This run uses the ASAP7 PDK with modified .lib files. The gates' delay, capacitance and power values were changed, so the results differ from those of the original ASAP7. The other PDK files (.lef, .gds, wire RC) are unchanged.

$ cat config.mk
export PLATFORM = asap7
export DESIGN_NAME = verificador_funcoes
export DESIGN_NICKNAME = d
export VERILOG_FILES = /design/src/rtl/verificador_funcoes.sv
export SDC_FILE = /design/constraint.sdc
export NUM_CORES = 1
export LEC_CHECK = 0
export ABC_CLOCK_PERIOD_IN_PS = 330
export BUFFER_PORTS_ARGS = -buffer_cell BUFx4_ASAP7_75t_R
export CAP_MARGIN = 5
export CORE_ASPECT_RATIO = 1.1
export CORE_UTILIZATION = 40
export CORNER = TC
export DETAILED_ROUTE_END_ITERATION = 7
export PLACE_DENSITY = 0.75
export SLEW_MARGIN = 10
export SYNTH_ARGS = -nofsm -noshare
export SYNTH_HDL_FRONTEND = slang
export SYNTH_SLANG_ARGS = --single-unit
export TC_NLDM_LIB_FILES = /design/modified/asap7sc7p5t_AO_RVT_TT_nldm_211120.lib /design/modified/asap7sc7p5t_INVBUF_RVT_TT_nldm_220122.lib /design/modified/asap7sc7p5t_OA_RVT_TT_nldm_211120.lib /design/modified/asap7sc7p5t_SIMPLE_RVT_TT_nldm_211120.lib /design/modified/asap7sc7p5t_SEQ_RVT_TT_nldm_220123.lib
$ cat constraint.sdc
# times in ps, capacitances in fF
create_clock -name clk -period 330 [get_ports clk]
set_input_delay 33 -clock clk [delete_from_list [all_inputs] [get_ports clk]]
set_output_delay 33 -clock clk [all_outputs]
set_load 0.5 [all_outputs]
$ cat src/rtl/verificador_funcoes.sv
// Registered function-code equality checker with sticky mismatch alarm.
// Optional XOR capture on alarm entry: define VERIFICADOR_DIF_CAPTURA_EN.
module verificador_funcoes #(
  parameter int LARGURA = 3,
  parameter int LIMITE  = 4
) (
  input  logic               clk,
  input  logic               rst_n,
  input  logic [LARGURA-1:0] func_a,
  input  logic [LARGURA-1:0] func_b,
  input  logic               amostra_valida,
  input  logic               limpa_alarme,
  output logic               diferenca,
  output logic [1:0]         estado,
  output logic               alarme,
  output logic [7:0]         cont_dif,
  output logic [LARGURA-1:0] diff_captura
);

  typedef enum logic [1:0] {
    IGUAL    = 2'b00,
    SUSPEITO = 2'b01,
    ALARME   = 2'b10
  } est_t;

  localparam logic [7:0] LIM = 8'(LIMITE);

  est_t               est_q;
  est_t               est_d;
  logic [7:0]         cont_q;
  logic [7:0]         cont_d;
  logic [7:0]         cont_inc;
  logic               dif_q;
  logic [LARGURA-1:0] x;
  logic               mis;
  logic               entra;

  assign x        = func_a ^ func_b;
  assign mis      = |x;
  assign cont_inc = cont_q + 8'd1;

  always_comb begin
    est_d  = est_q;
    cont_d = cont_q;
    entra  = 1'b0;
    if (limpa_alarme) begin
      est_d  = IGUAL;
      cont_d = 8'd0;
    end else if (amostra_valida) begin
      unique case (1'b1)
        est_q == IGUAL: begin
          if (mis) begin
            cont_d = 8'd1;
            if (LIM == 8'd1) begin
              est_d = ALARME;
              entra = 1'b1;
            end else begin
              est_d = SUSPEITO;
            end
          end else begin
            cont_d = 8'd0;
          end
        end
        est_q == SUSPEITO: begin
          if (mis) begin
            cont_d = cont_inc;
            if (cont_inc == LIM) begin
              est_d = ALARME;
              entra = 1'b1;
            end
          end else begin
            est_d  = IGUAL;
            cont_d = 8'd0;
          end
        end
        default: begin
          est_d  = est_q;
          cont_d = cont_q;
        end
      endcase
    end
  end

  always_ff @(posedge clk or negedge rst_n) begin
    if (!rst_n) begin
      est_q  <= IGUAL;
      cont_q <= 8'd0;
      dif_q  <= 1'b0;
      alarme <= 1'b0;
    end else begin
      est_q  <= est_d;
      cont_q <= cont_d;
      alarme <= (est_d == ALARME);
      if (amostra_valida)
        dif_q <= mis;
    end
  end

`ifdef VERIFICADOR_DIF_CAPTURA_EN
  logic [LARGURA-1:0] cap_q;

  always_ff @(posedge clk or negedge rst_n) begin
    if (!rst_n)
      cap_q <= '0;
    else if (limpa_alarme)
      cap_q <= '0;
    else if (entra)
      cap_q <= x;
  end

  assign diff_captura = cap_q;
`else
  logic unused_entra;

  assign unused_entra = entra;
  assign diff_captura = '0;
`endif

  assign diferenca = dif_q;
  assign estado    = est_q;
  assign cont_dif  = cont_q;

endmodule
$ cat asap7_excerpts/config.mk
# From asap7/config.mk (excerpt)
# The design's config.mk overrides what is set with ?=.
export DONT_USE_CELLS          = *x1p*_ASAP7* *xp*_ASAP7*
export DONT_USE_CELLS          += SDF* ICG*
export IO_PLACER_H             ?= M4
export IO_PLACER_V             ?= M5
export PLACE_DENSITY ?= 0.60
export MIN_ROUTING_LAYER       ?= M2
export MIN_CLK_ROUTING_LAYER   ?= M4
export MAX_ROUTING_LAYER       ?= M7
$ cat asap7_excerpts/tech.lef
# From asap7/lef/asap7_tech_1x_201209.lef (excerpt)
LAYER M1
  TYPE ROUTING ;
  DIRECTION VERTICAL ;
  PITCH 0.036 ;
  WIDTH 0.018 ;
END M1
LAYER M2
  TYPE ROUTING ;
  DIRECTION HORIZONTAL ;
  WIDTH 0.018 ;
  PITCH 0.045 0.036 ;
END M2
LAYER M3
  TYPE ROUTING ;
  DIRECTION VERTICAL ;
  PITCH 0.036 ;
  WIDTH 0.018 ;
END M3
LAYER M4
  TYPE ROUTING ;
  DIRECTION HORIZONTAL ;
  PITCH 0.048 ;
  WIDTH 0.024 ;
END M4
LAYER M5
  TYPE ROUTING ;
  DIRECTION VERTICAL ;
  PITCH 0.048 ;
  WIDTH 0.024 ;
END M5
LAYER M6
  TYPE ROUTING ;
  DIRECTION HORIZONTAL ;
  PITCH 0.064 ;
  WIDTH 0.032 ;
END M6
LAYER M7
  TYPE ROUTING ;
  DIRECTION VERTICAL ;
  PITCH 0.064 ;
  WIDTH 0.032 ;
  TYPE ROUTING ;
  DIRECTION VERTICAL ;
END M7
# From asap7/lef/asap7sc7p5t_28_R_1x_220121a.lef (excerpt)
SITE asap7sc7p5t
  CLASS CORE ;
  SIZE 0.054 BY 0.270 ;
END asap7sc7p5t
$ cat asap7_excerpts/setRC.tcl
# From asap7/setRC.tcl (excerpt)
# kohm/um and fF/um, for estimates until the routed wires are extracted.
set_layer_rc -layer M2 -resistance 4.62311E-02 -capacitance 1.84542E-01
set_layer_rc -layer M3 -resistance 3.63251E-02 -capacitance 1.53955E-01
set_layer_rc -layer M4 -resistance 2.03083E-02 -capacitance 1.89434E-01
set_layer_rc -layer M5 -resistance 1.93005E-02 -capacitance 1.71593E-01
set_layer_rc -layer M6 -resistance 1.18619E-02 -capacitance 1.76146E-01
set_layer_rc -layer M7 -resistance 1.25311E-02 -capacitance 1.47030E-01
set_wire_rc -signal -resistance 3.23151E-02 -capacitance 1.73323E-01
set_wire_rc -clock -resistance 5.13971E-02 -capacitance 1.44549E-01
$ cat asap7_excerpts/modified/cells.lib
/* Modified .lib (not the original ASAP7 values) */
/* An excerpt, not the whole library; the values are the modified ones that the flow read. Cells:
   for some kinds of gate, the type with the most instances after synthesis of run 1. It also covers
   part of the worst setup path after layout of run 1. Some of that path's arcs have their delay
   table, with only the index points near the path's slews and loads. Where several tables fit an
   arc's edges, the slowest sets its delay; tables that set no delay on this path are left out. The
   other tables are samples, cut to their first index points. All files have the units and
   conditions of the first. Everything else is left out. */
/* /design/modified/asap7sc7p5t_AO_RVT_TT_nldm_211120.lib (modified) */
library (asap7sc7p5t_AO_RVT_TT_nldm_211120) {
  delay_model : table_lookup;
  capacitive_load_unit (1,ff);
  leakage_power_unit : "1pW";
  time_unit : "1ps";
  voltage_unit : "1V";
  nom_voltage : 0.7;
  lu_table_template (delay_template_7x7_x1) {
    variable_1 : input_net_transition;
    variable_2 : total_output_net_capacitance;
  }
  power_lut_template (power_template_7x7_x1) {
    variable_1 : input_transition_time;
    variable_2 : total_output_net_capacitance;
  }
  cell (AO32x1_ASAP7_75t_R) {
    area : 0.11664;
    leakage_power () {
      value : 179.611;
    }
    pin (Y) {
      direction : output;
      function : "(A1 * A2 * A3) + (B1 * B2)";
      timing () {
        related_pin : "B2";
        timing_sense : positive_unate;
        timing_type : combinational;
        when : "(A1 * A2 * !A3 * B1)";
        cell_fall (delay_template_7x7_x1) {
          index_1 ("10, 20");
          index_2 ("0.72, 1.44, 2.88");
          values ( \
            "20.1775, 22.4821, 26.3311", \
            "22.2593, 24.5716, 28.4216" \
          );
        }
      }
      internal_power () {
        related_pin : "B2";
        when : "(!A1 * !A2 * !A3 * B1)";
        rise_power (power_template_7x7_x1) {
          index_1 ("5, 10, 20");
          index_2 ("0.72, 1.44, 2.88");
          values ( \
            "0.0791044, 0.0819734, 0.0849295", \
            "0.0771609, 0.0799968, 0.0830276", \
            "0.0741786, 0.0762969, 0.0785369" \
          );
        }
      }
    }
    pin (A1) {
      direction : input;
      capacitance : 0.597855;
    }
    pin (A2) {
      direction : input;
      capacitance : 0.496078;
    }
    pin (A3) {
      direction : input;
      capacitance : 0.553739;
    }
    pin (B1) {
      direction : input;
      capacitance : 0.527231;
    }
    pin (B2) {
      direction : input;
      capacitance : 0.477348;
    }
  }
}
/* /design/modified/asap7sc7p5t_INVBUF_RVT_TT_nldm_220122.lib (modified) */
library (asap7sc7p5t_INVBUF_RVT_TT_nldm_211120) {
  lu_table_template (delay_template_7x7_x1) {
    variable_1 : input_net_transition;
    variable_2 : total_output_net_capacitance;
  }
  power_lut_template (power_template_7x7_x1) {
    variable_1 : input_transition_time;
    variable_2 : total_output_net_capacitance;
  }
  cell (BUFx2_ASAP7_75t_R) {
    area : 0.0729;
    leakage_power () {
      value : 180.082;
    }
    pin (Y) {
      direction : output;
      function : "A";
      timing () {
        related_pin : "A";
        timing_sense : positive_unate;
        timing_type : combinational;
        cell_rise (delay_template_7x7_x1) {
          index_1 ("5, 10");
          index_2 ("1.44, 2.88, 5.76");
          values ( \
            "11.9974, 14.3463, 18.579", \
            "13.2567, 15.5563, 19.8666" \
          );
        }
      }
    }
    pin (A) {
      direction : input;
      capacitance : 0.550307;
    }
  }
  cell (INVx1_ASAP7_75t_R) {
    area : 0.04374;
    leakage_power () {
      value : 93.6206;
    }
    pin (Y) {
      direction : output;
      function : "!A";
      timing () {
        related_pin : "A";
        timing_sense : negative_unate;
        timing_type : combinational;
        cell_rise (delay_template_7x7_x1) {
          index_1 ("5, 10, 20");
          index_2 ("0.72, 1.44");
          values ( \
            "7.94322, 11.3174", \
            "10.0043, 13.3583", \
            "13.3322, 17.5589" \
          );
        }
      }
      internal_power () {
        related_pin : "A";
        rise_power (power_template_7x7_x1) {
          index_1 ("5, 10");
          index_2 ("0.72, 1.44, 2.88");
          values ( \
            "0.0814559, 0.0835872, 0.085027", \
            "0.0778788, 0.0798895, 0.0805052" \
          );
        }
      }
    }
    pin (A) {
      direction : input;
      capacitance : 0.644725;
    }
  }
}
/* /design/modified/asap7sc7p5t_OA_RVT_TT_nldm_211120.lib (modified) */
library (asap7sc7p5t_OA_RVT_TT_nldm_211120) {
  lu_table_template (delay_template_7x7_x1) {
    variable_1 : input_net_transition;
    variable_2 : total_output_net_capacitance;
  }
  cell (OA21x2_ASAP7_75t_R) {
    area : 0.10206;
    leakage_power () {
      value : 256.064;
    }
    pin (Y) {
      direction : output;
      function : "(A1 * B) + (A2 * B)";
      timing () {
        related_pin : "A1";
        timing_sense : positive_unate;
        timing_type : combinational;
        cell_rise (delay_template_7x7_x1) {
          index_1 ("5, 10");
          index_2 ("1.44, 2.88, 5.76");
          values ( \
            "15.5658, 18.2874, 23.0111", \
            "16.6882, 19.4079, 24.1258" \
          );
        }
      }
    }
    pin (A1) {
      direction : input;
      capacitance : 0.726636;
    }
    pin (A2) {
      direction : input;
      capacitance : 0.766207;
    }
    pin (B) {
      direction : input;
      capacitance : 0.750177;
    }
  }
}
/* /design/modified/asap7sc7p5t_SIMPLE_RVT_TT_nldm_211120.lib (modified) */
library (asap7sc7p5t_SIMPLE_RVT_TT_nldm_211120) {
  lu_table_template (delay_template_7x7_x1) {
    variable_1 : input_net_transition;
    variable_2 : total_output_net_capacitance;
  }
  cell (AND3x1_ASAP7_75t_R) {
    area : 0.08748;
    leakage_power () {
      value : 121.92;
    }
    pin (Y) {
      direction : output;
      function : "(A * B * C)";
      timing () {
        related_pin : "A";
        timing_sense : positive_unate;
        timing_type : combinational;
        cell_rise (delay_template_7x7_x1) {
          index_1 ("5, 10, 20");
          index_2 ("0.72, 1.44, 2.88");
          values ( \
            "15.9893, 18.7505, 23.4726", \
            "16.9353, 19.731, 24.3988", \
            "19.0275, 21.7428, 26.4567" \
          );
        }
      }
    }
    pin (A) {
      direction : input;
      capacitance : 0.695911;
    }
    pin (B) {
      direction : input;
      capacitance : 0.652558;
    }
    pin (C) {
      direction : input;
      capacitance : 0.651702;
    }
  }
  cell (NAND2x1_ASAP7_75t_R) {
    area : 0.08748;
    leakage_power () {
      value : 162.399;
    }
    pin (Y) {
      direction : output;
      function : "(!A) + (!B)";
      timing () {
        related_pin : "A";
        timing_sense : negative_unate;
        timing_type : combinational;
        cell_rise (delay_template_7x7_x1) {
          index_1 ("5, 10, 20");
          index_2 ("0.72, 1.44, 2.88");
          values ( \
            "8.40545, 10.8065, 15.4895", \
            "9.79493, 12.2747, 16.9421", \
            "12.7581, 15.1911, 19.9164" \
          );
        }
      }
    }
    pin (A) {
      direction : input;
      capacitance : 1.41596;
    }
    pin (B) {
      direction : input;
      capacitance : 1.41617;
    }
  }
  cell (NOR2x1_ASAP7_75t_R) {
    area : 0.08748;
    leakage_power () {
      value : 102.578;
    }
    pin (Y) {
      direction : output;
      function : "(!A * !B)";
      timing () {
        related_pin : "A";
        timing_sense : negative_unate;
        timing_type : combinational;
        cell_rise (delay_template_7x7_x1) {
          index_1 ("5, 10");
          index_2 ("0.72, 1.44");
          values ( \
            "8.73638, 11.3774", \
            "10.1517, 12.8136" \
          );
        }
      }
    }
    pin (A) {
      direction : input;
      capacitance : 1.23167;
    }
    pin (B) {
      direction : input;
      capacitance : 1.25113;
    }
  }
  cell (OR3x1_ASAP7_75t_R) {
    area : 0.08748;
    leakage_power () {
      value : 190.658;
    }
    pin (Y) {
      direction : output;
      function : "(A) + (B) + (C)";
      timing () {
        related_pin : "C";
        timing_sense : positive_unate;
        timing_type : combinational;
        cell_fall (delay_template_7x7_x1) {
          index_1 ("20, 40");
          index_2 ("1.44, 2.88, 5.76");
          values ( \
            "34.7543, 40.6799, 50.9759", \
            "38.4776, 44.4442, 54.7112" \
          );
        }
      }
    }
    pin (A) {
      direction : input;
      capacitance : 0.579679;
    }
    pin (B) {
      direction : input;
      capacitance : 0.542001;
    }
    pin (C) {
      direction : input;
      capacitance : 0.542281;
    }
  }
  cell (OR5x1_ASAP7_75t_R) {
    area : 0.11664;
    pin (Y) {
      direction : output;
      function : "(A) + (B) + (C) + (D) + (E)";
      timing () {
        related_pin : "D";
        timing_sense : positive_unate;
        timing_type : combinational;
        cell_fall (delay_template_7x7_x1) {
          index_1 ("40, 80");
          index_2 ("2.88, 5.76");
          values ( \
            "63.1926, 75.0521", \
            "68.937, 80.9289" \
          );
        }
      }
    }
    pin (A) {
      direction : input;
      capacitance : 0.506328;
    }
    pin (B) {
      direction : input;
      capacitance : 0.460274;
    }
    pin (C) {
      direction : input;
      capacitance : 0.458646;
    }
    pin (D) {
      direction : input;
      capacitance : 0.459263;
    }
    pin (E) {
      direction : input;
      capacitance : 0.495825;
    }
  }
  cell (TIEHIx1_ASAP7_75t_R) {
    area : 0.04374;
    leakage_power () {
      value : 1.0522;
    }
    pin (H) {
      direction : output;
      function : "1";
    }
  }
  cell (XNOR2x1_ASAP7_75t_R) {
    area : 0.17496;
    pin (Y) {
      direction : output;
      function : "(A * B) + (!A * !B)";
      timing () {
        related_pin : "B";
        timing_sense : positive_unate;
        timing_type : combinational;
        when : "A";
        cell_fall (delay_template_7x7_x1) {
          index_1 ("20, 40");
          index_2 ("0.72, 1.44, 2.88");
          values ( \
            "23.6038, 26.1254, 30.7501", \
            "29.6356, 32.2037, 36.9233" \
          );
        }
      }
    }
    pin (A) {
      direction : input;
      capacitance : 1.82347;
    }
    pin (B) {
      direction : input;
      capacitance : 1.81962;
    }
  }
  cell (XOR2x2_ASAP7_75t_R) {
    area : 0.16038;
    leakage_power () {
      value : 387.658;
    }
    pin (Y) {
      direction : output;
      function : "(A * !B) + (!A * B)";
    }
    pin (A) {
      direction : input;
      capacitance : 1.105;
    }
    pin (B) {
      direction : input;
      capacitance : 1.16644;
    }
  }
}
/* /design/modified/asap7sc7p5t_SEQ_RVT_TT_nldm_220123.lib (modified) */
library (asap7sc7p5t_SEQ_RVT_TT_nldm_220123) {
  lu_table_template (delay_template_7x7) {
    variable_1 : input_net_transition;
    variable_2 : total_output_net_capacitance;
  }
  power_lut_template (passive_power_template_7x1) {
    variable_1 : input_transition_time;
  }
  cell (DFFASRHQNx1_ASAP7_75t_R) {
    area : 0.37908;
    leakage_power () {
      value : 660.791;
    }
    pin (QN) {
      direction : output;
      function : "IQN";
      timing () {
        related_pin : "CLK";
        timing_sense : non_unate;
        timing_type : rising_edge;
        cell_fall (delay_template_7x7) {
          index_1 ("10, 20, 40");
          index_2 ("2.88, 5.76, 11.52, 23.04");
          values ( \
            "71.0138, 84.8457, 107.114, 147.05", \
            "74.4754, 88.3098, 110.58, 150.517", \
            "80.3131, 94.1517, 116.437, 156.344" \
          );
        }
      }
    }
    pin (CLK) {
      direction : input;
      capacitance : 0.472157;
      internal_power () {
        when : "(!D * !RESETN * !SETN * !QN)";
        rise_power (passive_power_template_7x1) {
          index_1 ("5, 10");
          values ( \
            "0.293715, 0.290519" \
          );
        }
      }
    }
    pin (D) {
      direction : input;
      capacitance : 0.572913;
    }
    pin (RESETN) {
      direction : input;
      capacitance : 0.754586;
    }
    pin (SETN) {
      direction : input;
      capacitance : 1.10104;
    }
    ff (IQN,IQNN) {
      clear : "!SETN";
      clocked_on : "CLK";
      next_state : "!D";
      preset : "!RESETN";
    }
  }
}
The following results are with the modified .lib, not the original.
# Yosys cells after proc, flatten, opt, wreduce, memory -nomap -nowiden
# Index checks and enable logic that the tools add are counted.
dict set report classes {
  n_addsub 1
  mul 0
  div 0
  n_lt_le_gt_ge 0
  eq_ne 3
  n_shift 0
  mux 11
  bitwise 1
  reduce_logical 5
}
# operator count
set op_table {}
lappend op_table {{8-bit two-way mux} 3}
lappend op_table {{8-bit one-hot mux with 2 select lines} 1}
lappend op_table {{2-bit two-way mux} 5}
lappend op_table {{8-bit by 1-bit adder with 8-bit output (second input constant)} 1}
lappend op_table {{8-bit by 3-bit == test with 1-bit output (second input constant)} 1}
lappend op_table {{2-bit one-hot mux with 2 select lines} 1}
lappend op_table {{3-bit nonzero test} 1}
lappend op_table {{3-bit OR reduction} 1}
lappend op_table {{3-bit bitwise XOR} 1}
lappend op_table {{2-bit by 1-bit == test with 1-bit output (second input constant)} 1}
lappend op_table {{2-bit == test (second input constant)} 1}
lappend op_table {{2-bit zero test} 1}
lappend op_table {{2-bit AND reduction} 1}
lappend op_table {{2-bit nonzero test} 1}
lappend op_table {{1-bit two-way mux} 1}
dict set report word_totals {
  ff_bits 12
  latchBits 0
  ram_bits 0
  mem_bits_ro 0
  output_inout_bits 15
  n_memories 0
}

# Longest topological paths before layout
# Gate-level depths: netlist of run 1.
dict set report logic_depth {
  word_depth 8
  ltp_mapped 5
  ltp_nobuf 4
}

# Worst setup path after synthesis of run 1
# Ideal clock, no wire load.
dict set report synth_timing {
  path_type {register to register}
  from {reg cont_q[2], in the netlist cont_dif[2]}
  to {reg cont_q[7], in the netlist cont_dif[7]}
  setup_time_ps 8.3
  t_arrival_ps 220.6
  setup_slack_ps 101.1
  stages_incl_launch_ff 5
  path_buffers 0
  synth_period_minus_slack_ps 228.9
  cell_sequence {DFFASRHQNx1 > OR5x1 > OR3x1 > XNOR2x1 > AO32x1}
}
dict set report synth_via {
  elab_chain_cells 5
}
# element line_no
set synth_lines {}
lappend synth_lines {{from (decl)} 30} ;# logic [7:0] cont_q;
lappend synth_lines {{from (signal assigned)} 92} ;# cont_q <= cont_d;
lappend synth_lines {{8-bit by 1-bit adder with 8-bit output} 40} ;# assign cont_inc = cont_q + 8'd1;
lappend synth_lines {{8-bit two-way mux} 65} ;# if (mis) begin
lappend synth_lines {{8-bit one-hot mux with 2 select lines} 50} ;# unique case (1'b1)
lappend synth_lines {{8-bit two-way mux} 49} ;# end else if (amostra_valida) begin
lappend synth_lines {{8-bit two-way mux} 46} ;# if (limpa_alarme) begin
# No other way between the ends. The select of a mux whose other input is x is not followed.
# A chain may end at the register's enable or synchronous reset.

# Worst setup path in the final report of run 1
dict set report layout_timing {
  from {reg cont_q[1], in the netlist cont_dif[1]}
  to {reg cont_q[7], in the netlist cont_dif[7]}
}
# Same word-level chain as after synthesis.

# Cells and area after synthesis of run 1, for the excerpt's cell types
# cell count total_area_um2
set synth_cell_usage {}
lappend synth_cell_usage {INVx1 15 0.656}
lappend synth_cell_usage {DFFASRHQNx1 12 4.549}
lappend synth_cell_usage {AO32x1 7 0.816}
lappend synth_cell_usage {AND3x1 7 0.612}
lappend synth_cell_usage {NOR2x1 6 0.525}
lappend synth_cell_usage {BUFx2 5 0.364}
lappend synth_cell_usage {NAND2x1 4 0.350}
lappend synth_cell_usage {XOR2x2 3 0.481}
lappend synth_cell_usage {OA21x2 2 0.204}
lappend synth_cell_usage {OR3x1 2 0.175}
lappend synth_cell_usage {XNOR2x1 1 0.175}
lappend synth_cell_usage {OR5x1 1 0.117}
lappend synth_cell_usage {TIEHIx1 1 0.044}
lappend synth_cell_usage {{other types (14)} 26 2.785}
lappend synth_cell_usage {{all cells} 92 11.854}

# Cell delays on the worst setup path of the routed design of run 1
# With extracted wires. A load is pins plus wire; the timer also models wire resistance, so a delay can differ from the table's value at that load.
dict set report layout_path_start {
  path_type {register to register}
  launch_clk_at_ps 28.1
}
# cell arc edges wire_delay_in_ps input_transition_ps output_load_fF cell_delay_ps t_out_ps
set layout_arcs {}
lappend layout_arcs {DFFASRHQNx1 CLK->QN rise->fall 0.0 16.1 5.98 87.6 115.7}
lappend layout_arcs {OR5x1 D->Y fall->fall 0.5 61.1 3.28 67.7 183.9}
lappend layout_arcs {OR3x1 C->Y fall->fall 0.3 35.8 2.70 42.8 227.0}
lappend layout_arcs {XNOR2x1 B->Y fall->fall 0.2 26.2 0.54 24.8 252.0}
lappend layout_arcs {AO32x1 B2->Y fall->fall 0.0 12.9 0.64 20.5 272.5}
dict set report layout_path_end {
  t_arrival_ps 272.6
  required_time_ps 352.4
  setup_slack_ps 79.8
}

The following results are with the modified .lib, not the original.
==> flow_results.org, run 1 <==
** Run status
- The run finished with clean final reports.

** Power and ir drop
- Largest vdd supply drop :: 0.002311 V
- Of the total power, registers draw 0.415.
- Comb power frac :: 0.274
- Internal power summed over all cells :: 0.04800 mW
- Summed over all nets, the switching power comes to 0.02607 mW.
- Clock power frac :: 0.311
- Cell leakage power :: 18.54 nW
- Of the total power, the share spent switching nets is 0.3519.
- In this run the power density over the cells is 4776 mW/mm^2.

** STA
- Worst hold margin :: 5.879 ps
- Transition time of the tightest slew-check pin :: 74.82 ps
- Layout Skew :: 1.952 ps
- The number of failing hold endpoints at the final stage came to 0.
- Setup repair after global routing left no endpoint under its margin.
- Period utilisation layout :: 0.7581
- Setup violations remaining at the end of the flow were counted as 0.
- Headroom to the max-slew limit came out at 0.7662.
- Setup total negative slack on the finished layout was measured at 0 ps.
- Final-report max-slew violation count :: 0
- For this run, the top clock speed supported by timing is 3997 MHz.
- Final worst path period need :: 250.2 ps

** CTS
- Clock Pin Slew Worst Setup and Hold Paths :: 16 ps
- Post-CTS timing repair inserted 0 buffers for setup.
- Latest clock arrival within the worst-skew pair :: 28 ps
- CTS placed an instance of BUFx2 at the clock tree root.
- TritonCTS built the clock tree.
- The longest clock path from root to sink contains 2 buffers.
- Clock sink count :: 12
- Number of clock buffers inserted by TritonCTS :: 3
- In this run the number of H-tree levels came out at 1.

** Critical path
- Highest net fanout along the worst path :: 7
- Category of the worst setup path capture point :: register
- The endpoint identified for the worst register-to-register timing path is cont_dif[7]$_DFFE_PN0P_.
- For flop-to-flop paths, the worst setup slack is 80 ps.
- Data on the critical path is required at its endpoint by 352 ps.
- Start point of the critical path :: cont_dif[1]$_DFFE_PN0P_
- Slowest-stage cell, CP :: DFFASRHQNx1
- For the worst setup path, the data arrival time is 273 ps.
- Type of element launching the critical path :: register
- The critical path goes through OR5x1 > OR3x1 > XNOR2x1 > AO32x1.
- The critical path is of the register to register type.
- The largest single stage delay on the critical path is 88 ps.
- The most critical setup path has its endpoint at cont_dif[7]$_DFFE_PN0P_.
- Worst flop-to-flop path startpoint :: cont_dif[1]$_DFFE_PN0P_
- Cell depth of the worst flop-to-flop path :: 4

** Synthesis
- After synthesis the netlist holds a flip-flop and latch count of 12.
- Number of synthesis warnings :: 1
- The commonest cells after synthesis are 15 x INVx1, 12 x DFFASRHQNx1, 7 x AND3x1, 7 x AO32x1.
- Mean post-synth cell area :: 0.1288 um^2
- In the post-synthesis netlist, the biggest area contributors are DFFASRHQNx1 38%, AO32x1 6.9%, INVx1 5.5%.
- After technology mapping, the gate count stands at 92.
- Of the synthesized area, sequential elements account for 0.3838.
- In this run the cell area of the synthesized design comes to 11.85 um^2.
- The biggest area contributor in the post-synthesis netlist is DFFASRHQNx1.
- The netlist uses 27 different library cells.
- Async set or reset register ratio after synthesis :: 1.000
- Most frequent cell after synthesis :: INVx1
- Portion of synthesized cell area occupied by the leading cell type :: 0.3838
- Most used flip-flop cell after synthesis :: DFFASRHQNx1

** Cells and area
- Ant. Diodes :: 0
- From synthesis to final layout, the design area changed by 30.87%.
- Post-layout net count :: 136
- Of the cells placed in the final design, the portion with a size suffix greater than 1 is 0.3065.

** Route
- For this run, the detailed router's first-pass iteration total came to 2.
- Routed via count :: 948
- DRC violation count after routing :: 0
- Detailed Route Iter0 Violations :: 25
- Dividing the detail-routed via count by the number of cells gives 5.780.
- Final WL :: 239 um
- Mean routed wirelength per cell :: 1.457 um
- Once detail routing completed, the nets flagged for antenna violations numbered 0.

** Global routing
- The via count of the first global-routing pass is 860.
- First-pass GRT wire length :: 385 um
- For this run the aggregate overflow at the end of global routing stands at 0.
- Global-route track usage on M4 :: 0.02984
- Largest net degree at the start of global routing :: 13
- M3 capacity usage during global routing :: 0.1111
- M2 track demand over resource in global routing :: 0.1108
- In the global route stage, overall resource usage came out at 0.05664.
- The global routing stage identified its most utilized layer as M3.

** Floorplanning
- Count of boundary I/O pins :: 25
- Area of the core region :: 27.70 um^2
- Starting Density :: 0.4279
- The floorplan step set the die height to 7.709 um.
- In this run the horizontal extent of the chip is 7.190 um.
- The initialized floorplan defines 20 standard-cell rows.
- Die outline area :: 55.43 um^2

** Place
- The count of buffers added on input and output ports is 21.
- Last weighted congestion value of the routability-driven placer :: 0.4817
- Detailed Place HPWL :: 194.1 um

** Worst hold path
- The min-delay analysis places its worst path in the category primary input to asynchronous set/reset pin.

** Run
- Maxcap violations :: 0
==> layer usage <==
layer	wire (um)	up-vias
M7	0	-
M6	0	0
M5	9	0
M4	35	12
M3	118	80
M2	76	494
M1	-	362
==> cell type report <==
type,count,area (um^2)
Clock buffer,3,0.2187
Fill cell,157,12.19
Inverter,15,0.6561
Multi-Input combinational cell,56,5.963
Sequential cell,12,4.549
Tap cell,40,1.166
Tie cell,15,0.6561
Timing Repair Buffer,23,2.304
==> sequential cells by signal (all words and copies together) (netlist names) <==
register and flops:
cont_dif 8, diferenca 1, estado 2, alarme 1
==> through the flow <==
step	instances	instance area, um^2	setup WS [ps]	power, mW	util
finish	164	15.51	79.83	0.07409	0.5600
global route	164	15.51	74.54	0.07644	0.5600
CTS	164	15.51	81.00	0.07439	0.5600
detailed placement	160	15.22	83.34	0.05147	0.5495
global placement	160	15.22	86.28	0.05128	0.5495
floorplan	105	12.42	101.1	0.04497	-
==> how the worst min path moves through the flow <==
stage	startpoint	endpoint	slack (ps)
2_1_floorplan	rst_n	alarme$_DFF_PN0_	11
3_3_place_gp	rst_n	estado[1]$_DFF_PN0_	29
3_5_place_dp	rst_n	estado[1]$_DFF_PN0_	29
4_1_cts	rst_n	estado[1]$_DFF_PN0_	6
5_1_grt	rst_n	estado[0]$_DFF_PN0_	6
6_report	rst_n	estado[1]$_DFF_PN0_	6
==> power by group through the flow <==
stage	sequential (mW)	combinational [mW]	clock [mW]
2_1_floorplan	0.0313	0.0137	0
3_3_place_gp	0.0314	0.0199	0
3_5_place_dp	0.0314	0.0200	0
4_1_cts	0.0308	0.0203	0.0233
5_1_grt	0.0308	0.0212	0.0244
6_report	0.0308	0.0203	0.0230
==> layout by cell type, fill, tap and decap left out, types with 3 or more instances in the layout <==
cell	Yosys	routed
TIEHIx1	1	12
AND4x1	3	3
BUFx2	5	4
DFFASRHQNx1	12	12
XOR2x2	3	3
AND3x1	7	7
AND2x2	4	4
AO32x1	7	7
BUFx4	0	21
AO21x1	6	6
NAND2x1	4	4
TIELOx1	1	3
INVx1	15	15
NOR2x1	6	6
==> kinds of logic (layout without fill, tap and decap cells) <==
family / Yosys count / in the layout / share of synthesized area
other: 2 / 15 / 0.007380
buffers and inverters: 22 / 41 / 0.1058
flip-flops: 12 / 12 / 0.3838
AND/OR/NAND/NOR: 30 / 30 / 0.2349
AO/OA/AOI/OAI: 22 / 22 / 0.2128
XOR/XNOR: 4 / 4 / 0.05535
==> critical path, delay by kind of cell (launching register included) <==
family	cells	cell delay, ps
AO/OA/AOI/OAI	1	21
flip-flops	1	88
XOR/XNOR	1	25
AND/OR/NAND/NOR	2	111
==> what timing repair did <==
action	4_1_cts	5_1_grt
hold buffers	1	0
setup endpoints to repair	0	0
hold endpoints to repair	12	0
gates resized for setup	0	0
(Power assumes the default switching activity.)
==> run 2, diff against run 1 <==
Settings changed: ABC_CLOCK_PERIOD_IN_PS 330 to 250.
Clock period 330 ps to 250 ps, I/O delays scaled along.
The following results are with the modified .lib, not the original.
==> run 2 against run 1 <==
- setup slack got worse by 47 ps
- sequential power grew 31%
- combinational power is 34% higher
- count of clock-buffer cells in the layout is 1 higher
- clock power rose by 92%
- final cell count grew 3.7%
- first-iteration DRC count increased by 64%
- critical path type unchanged
- largest cell class unchanged
- largest power group is now the clock network
==> flow_results.org, run 2 (synthesis results as in run 1) <==
** Place
- The quantity of I/O buffers inserted on ports is 21 (unchanged).
- Detailed Place HPWL :: 202.3 um (+4.2%)
- Last weighted congestion value of the routability-driven placer :: 0.4853 (+0.75%)
- Placed Cells :: 164 (+2.5%)

** CTS
- Latest clock arrival within the worst-skew pair :: 29 ps (about the same)
- Clock Pin Slew Worst Setup and Hold Paths :: 17 ps (about the same)
- Clk buf depth :: 2 (unchanged)
- Cells resized by post-CTS repair :: 0 (unchanged)
- The number of buffers added to fix hold violations after cts was 2 (+1).
- CTS placed an instance of BUFx2 at the clock tree root.
- Setup Buffers After CTS :: 0 (unchanged)
- TritonCTS built the clock tree.
- Clock sink count :: 12 (unchanged)
- Clock H-tree levels :: 1 (unchanged)
- The CTS buffer count is 3 (unchanged).

** Critical path
- The worst setup path is of the register to register kind.
- Slowest-stage cell, CP :: DFFASRHQNx1
- The maximum fanout count along the critical path is 4 (-3).
- The critical path goes through OR5x1 > OR3x1 > XNOR2x1 > AO32x1.
- Crit-path max cell delay :: 63 ps (-25 ps)
- Type of element launching the critical path :: register
- Category of the worst setup path capture point :: register
- Crit path required time :: 275 ps (-78 ps)
- The data arrival time of the critical path was 242 ps (-31 ps).

** Cells and area
- The end-of-flow core utilization came to 0.5816 (+0.02158).
- Ant. Diodes :: 0 (unchanged)
- Filler cell count :: 153 (-2.5%)
- The ratio of cells with drive above 1 in the final layout is 0.3385 (+0.03201).
- The final net count came to 141 (+3.7%).
- Area grow syn2layout :: 35.91%
- Number of flip-flops under the largest register name :: 8 (unchanged)
- The final cell count without fillers came to 170 (+3.7%).
- Leaving out fill and tap cells, the most frequent cell in the layout is BUFx4.
- Most used cells in the layout excluding fill and tap cells :: 21 x BUFx4, 15 x INVx1, 12 x DFFASRHQNx1, 12 x TIEHIx1

** Route
- The final wirelength is 245 um (+2.5%).
- Routed via count :: 947 (-0.11%)
- Sum of M4 wire segment lengths after detailed routing :: 31 um (-11%)
- The number of nets with antenna violations after detailed routing came to 0 (unchanged).
- The number of remaining DRC errors was 0 (unchanged).
- Detailed-routed wire length on M3 :: 122 um (+3.4%)
- Detailed Route Iter0 Violations :: 41 (+64%)
- Sum of routed wire segments on M2 :: 82 um (+7.9%)
- Drt first pass iters :: 2 (unchanged)
- Mean routed wirelength per cell :: 1.441 um (-1.1%)
- The routed via count divided by cell count was 5.571 (-3.6%).

** STA
- Transition time of the tightest slew-check pin :: 74.78 ps (-0.04176 ps)
- The maximum operating frequency came to 4605 MHz (+15%).
- The part of the cycle the worst path needs came to 0.8686 (+0.1106).
- Layout Skew :: 1.848 ps (-0.1042 ps)
- The number of failing hold endpoints at the final stage was 0 (unchanged).
- Setup repair after global routing left no endpoint under its margin.
- Number of setup violations in the final report :: 0 (unchanged)
- TNS Setup :: 0 ps (unchanged)
- Final-report max-slew violation count :: 0 (unchanged)
- Final worst path period need :: 217.2 ps (-33.01 ps)
- Worst slew margin :: 0.7663 (about the same)

** Floorplanning
- Count of boundary I/O pins :: 25 (unchanged)
- Starting Density :: 0.4279 (unchanged)
- The row count came to 20 (unchanged).
- The full die area is 55.43 um^2 (unchanged).
- The die extent in y is 7.709 um (unchanged).
- Area of the core region :: 27.70 um^2 (unchanged)
- Overall die width :: 7.190 um (unchanged)

** Global routing
- The global route total overflow was 0 (unchanged).
- Overall routing resource usage :: 0.05985 (+0.003207)
- The via count of the first global-routing pass came to 925 (+7.6%).
- Largest net degree at the start of global routing :: 13 (unchanged)
- The global-route wire length before repair is 411 um (+6.8%).

** Power and ir drop
- Largest vdd supply drop :: 0.002949 V (+28%)
- Cell leakage power :: 20.03 nW (+8.1%)
- Power consumption :: 0.1118 mW (+51%)
- Total power per unit cell area :: 6939 mW/mm^2 (+45%)

** Run
- The max-capacitance violation count came to 0 (unchanged).

** Worst hold path
- Type of the worst min-delay path :: primary input to asynchronous set/reset pin

** Run status
- The flow ran to the end, and the final reports show no timing, DRC or antenna violations.
run 2: cell types whose count changed in the layout (fill, tap and decap cells not counted), sizes merged:
cell  before  now
BUF       26   32
run 2: power breakdown:
part	total, mW	internal [mW]	switching (mW)
clock network	0.0442	0.0247	0.0195
registers	0.0404	0.0395	0.000960
logic	0.0272	0.0122	0.0150
run 2: critical path, delay by kind of cell (launching register included):
family,cells,cell delay [ps]
AOI/OAI and AO/OA,1,21
xor gates and xnor gates,1,25
DFF,1,63
and+or+nand+nor,2,105
run 2: layer usage:
metal	part of all wire	up-vias	global-route usage
M6	0	0	0
M5	0.037	0	0.02227
M1	-	373	-
M3	0.50	71	0.1191
M7	0	-	0
M4	0.13	15	0.02984
M2	0.33	488	0.1222
run 2: area by class of cell:
type / instances / area [um^2] / share of cell area
multi-input combinational: 56 / 5.963 / 0.3701
sequential: 12 / 4.549 / 0.2824
tap: 40 / 1.166 / 0.07240
clock buffer: 4 / 0.3937 / 0.02443
tie: 15 / 0.6561 / 0.04072
timing repair buffer: 28 / 2.726 / 0.1692
inverter: 15 / 0.6561 / 0.04072
run 2: per-stage QoR:
stage	worst slack (ps)	area (um^2)	hold slack (ps)
6_report	32.84	16.11	11.88
5_1_grt	28.57	16.11	10.15
4_1_cts	33.46	16.11	11.85
3_5_place_dp	34.12	15.57	20.98
3_3_place_gp	36.46	15.57	20.85
2_1_floorplan	21.08	12.42	3.202
run 2: worst paths after layout:
kind	from	end	slack, ps	cells past startpoint
setup / recovery	cont_dif[1]$_DFFE_PN0P_	cont_dif[7]$_DFFE_PN0P_	33	4
hold / removal	rst_n	estado[1]$_DFF_PN0_	12	3
setup reg to reg	cont_dif[1]$_DFFE_PN0P_	cont_dif[7]$_DFFE_PN0P_	33	4
hold reg to reg	diferenca$_DFFE_PN0P_	diferenca$_DFFE_PN0P_	69	2
max in group asynchronous	rst_n	cont_dif[6]$_DFFE_PN0P_	222	3
min in group clk	limpa_alarme	cont_dif[0]$_DFFE_PN0P_	18	3
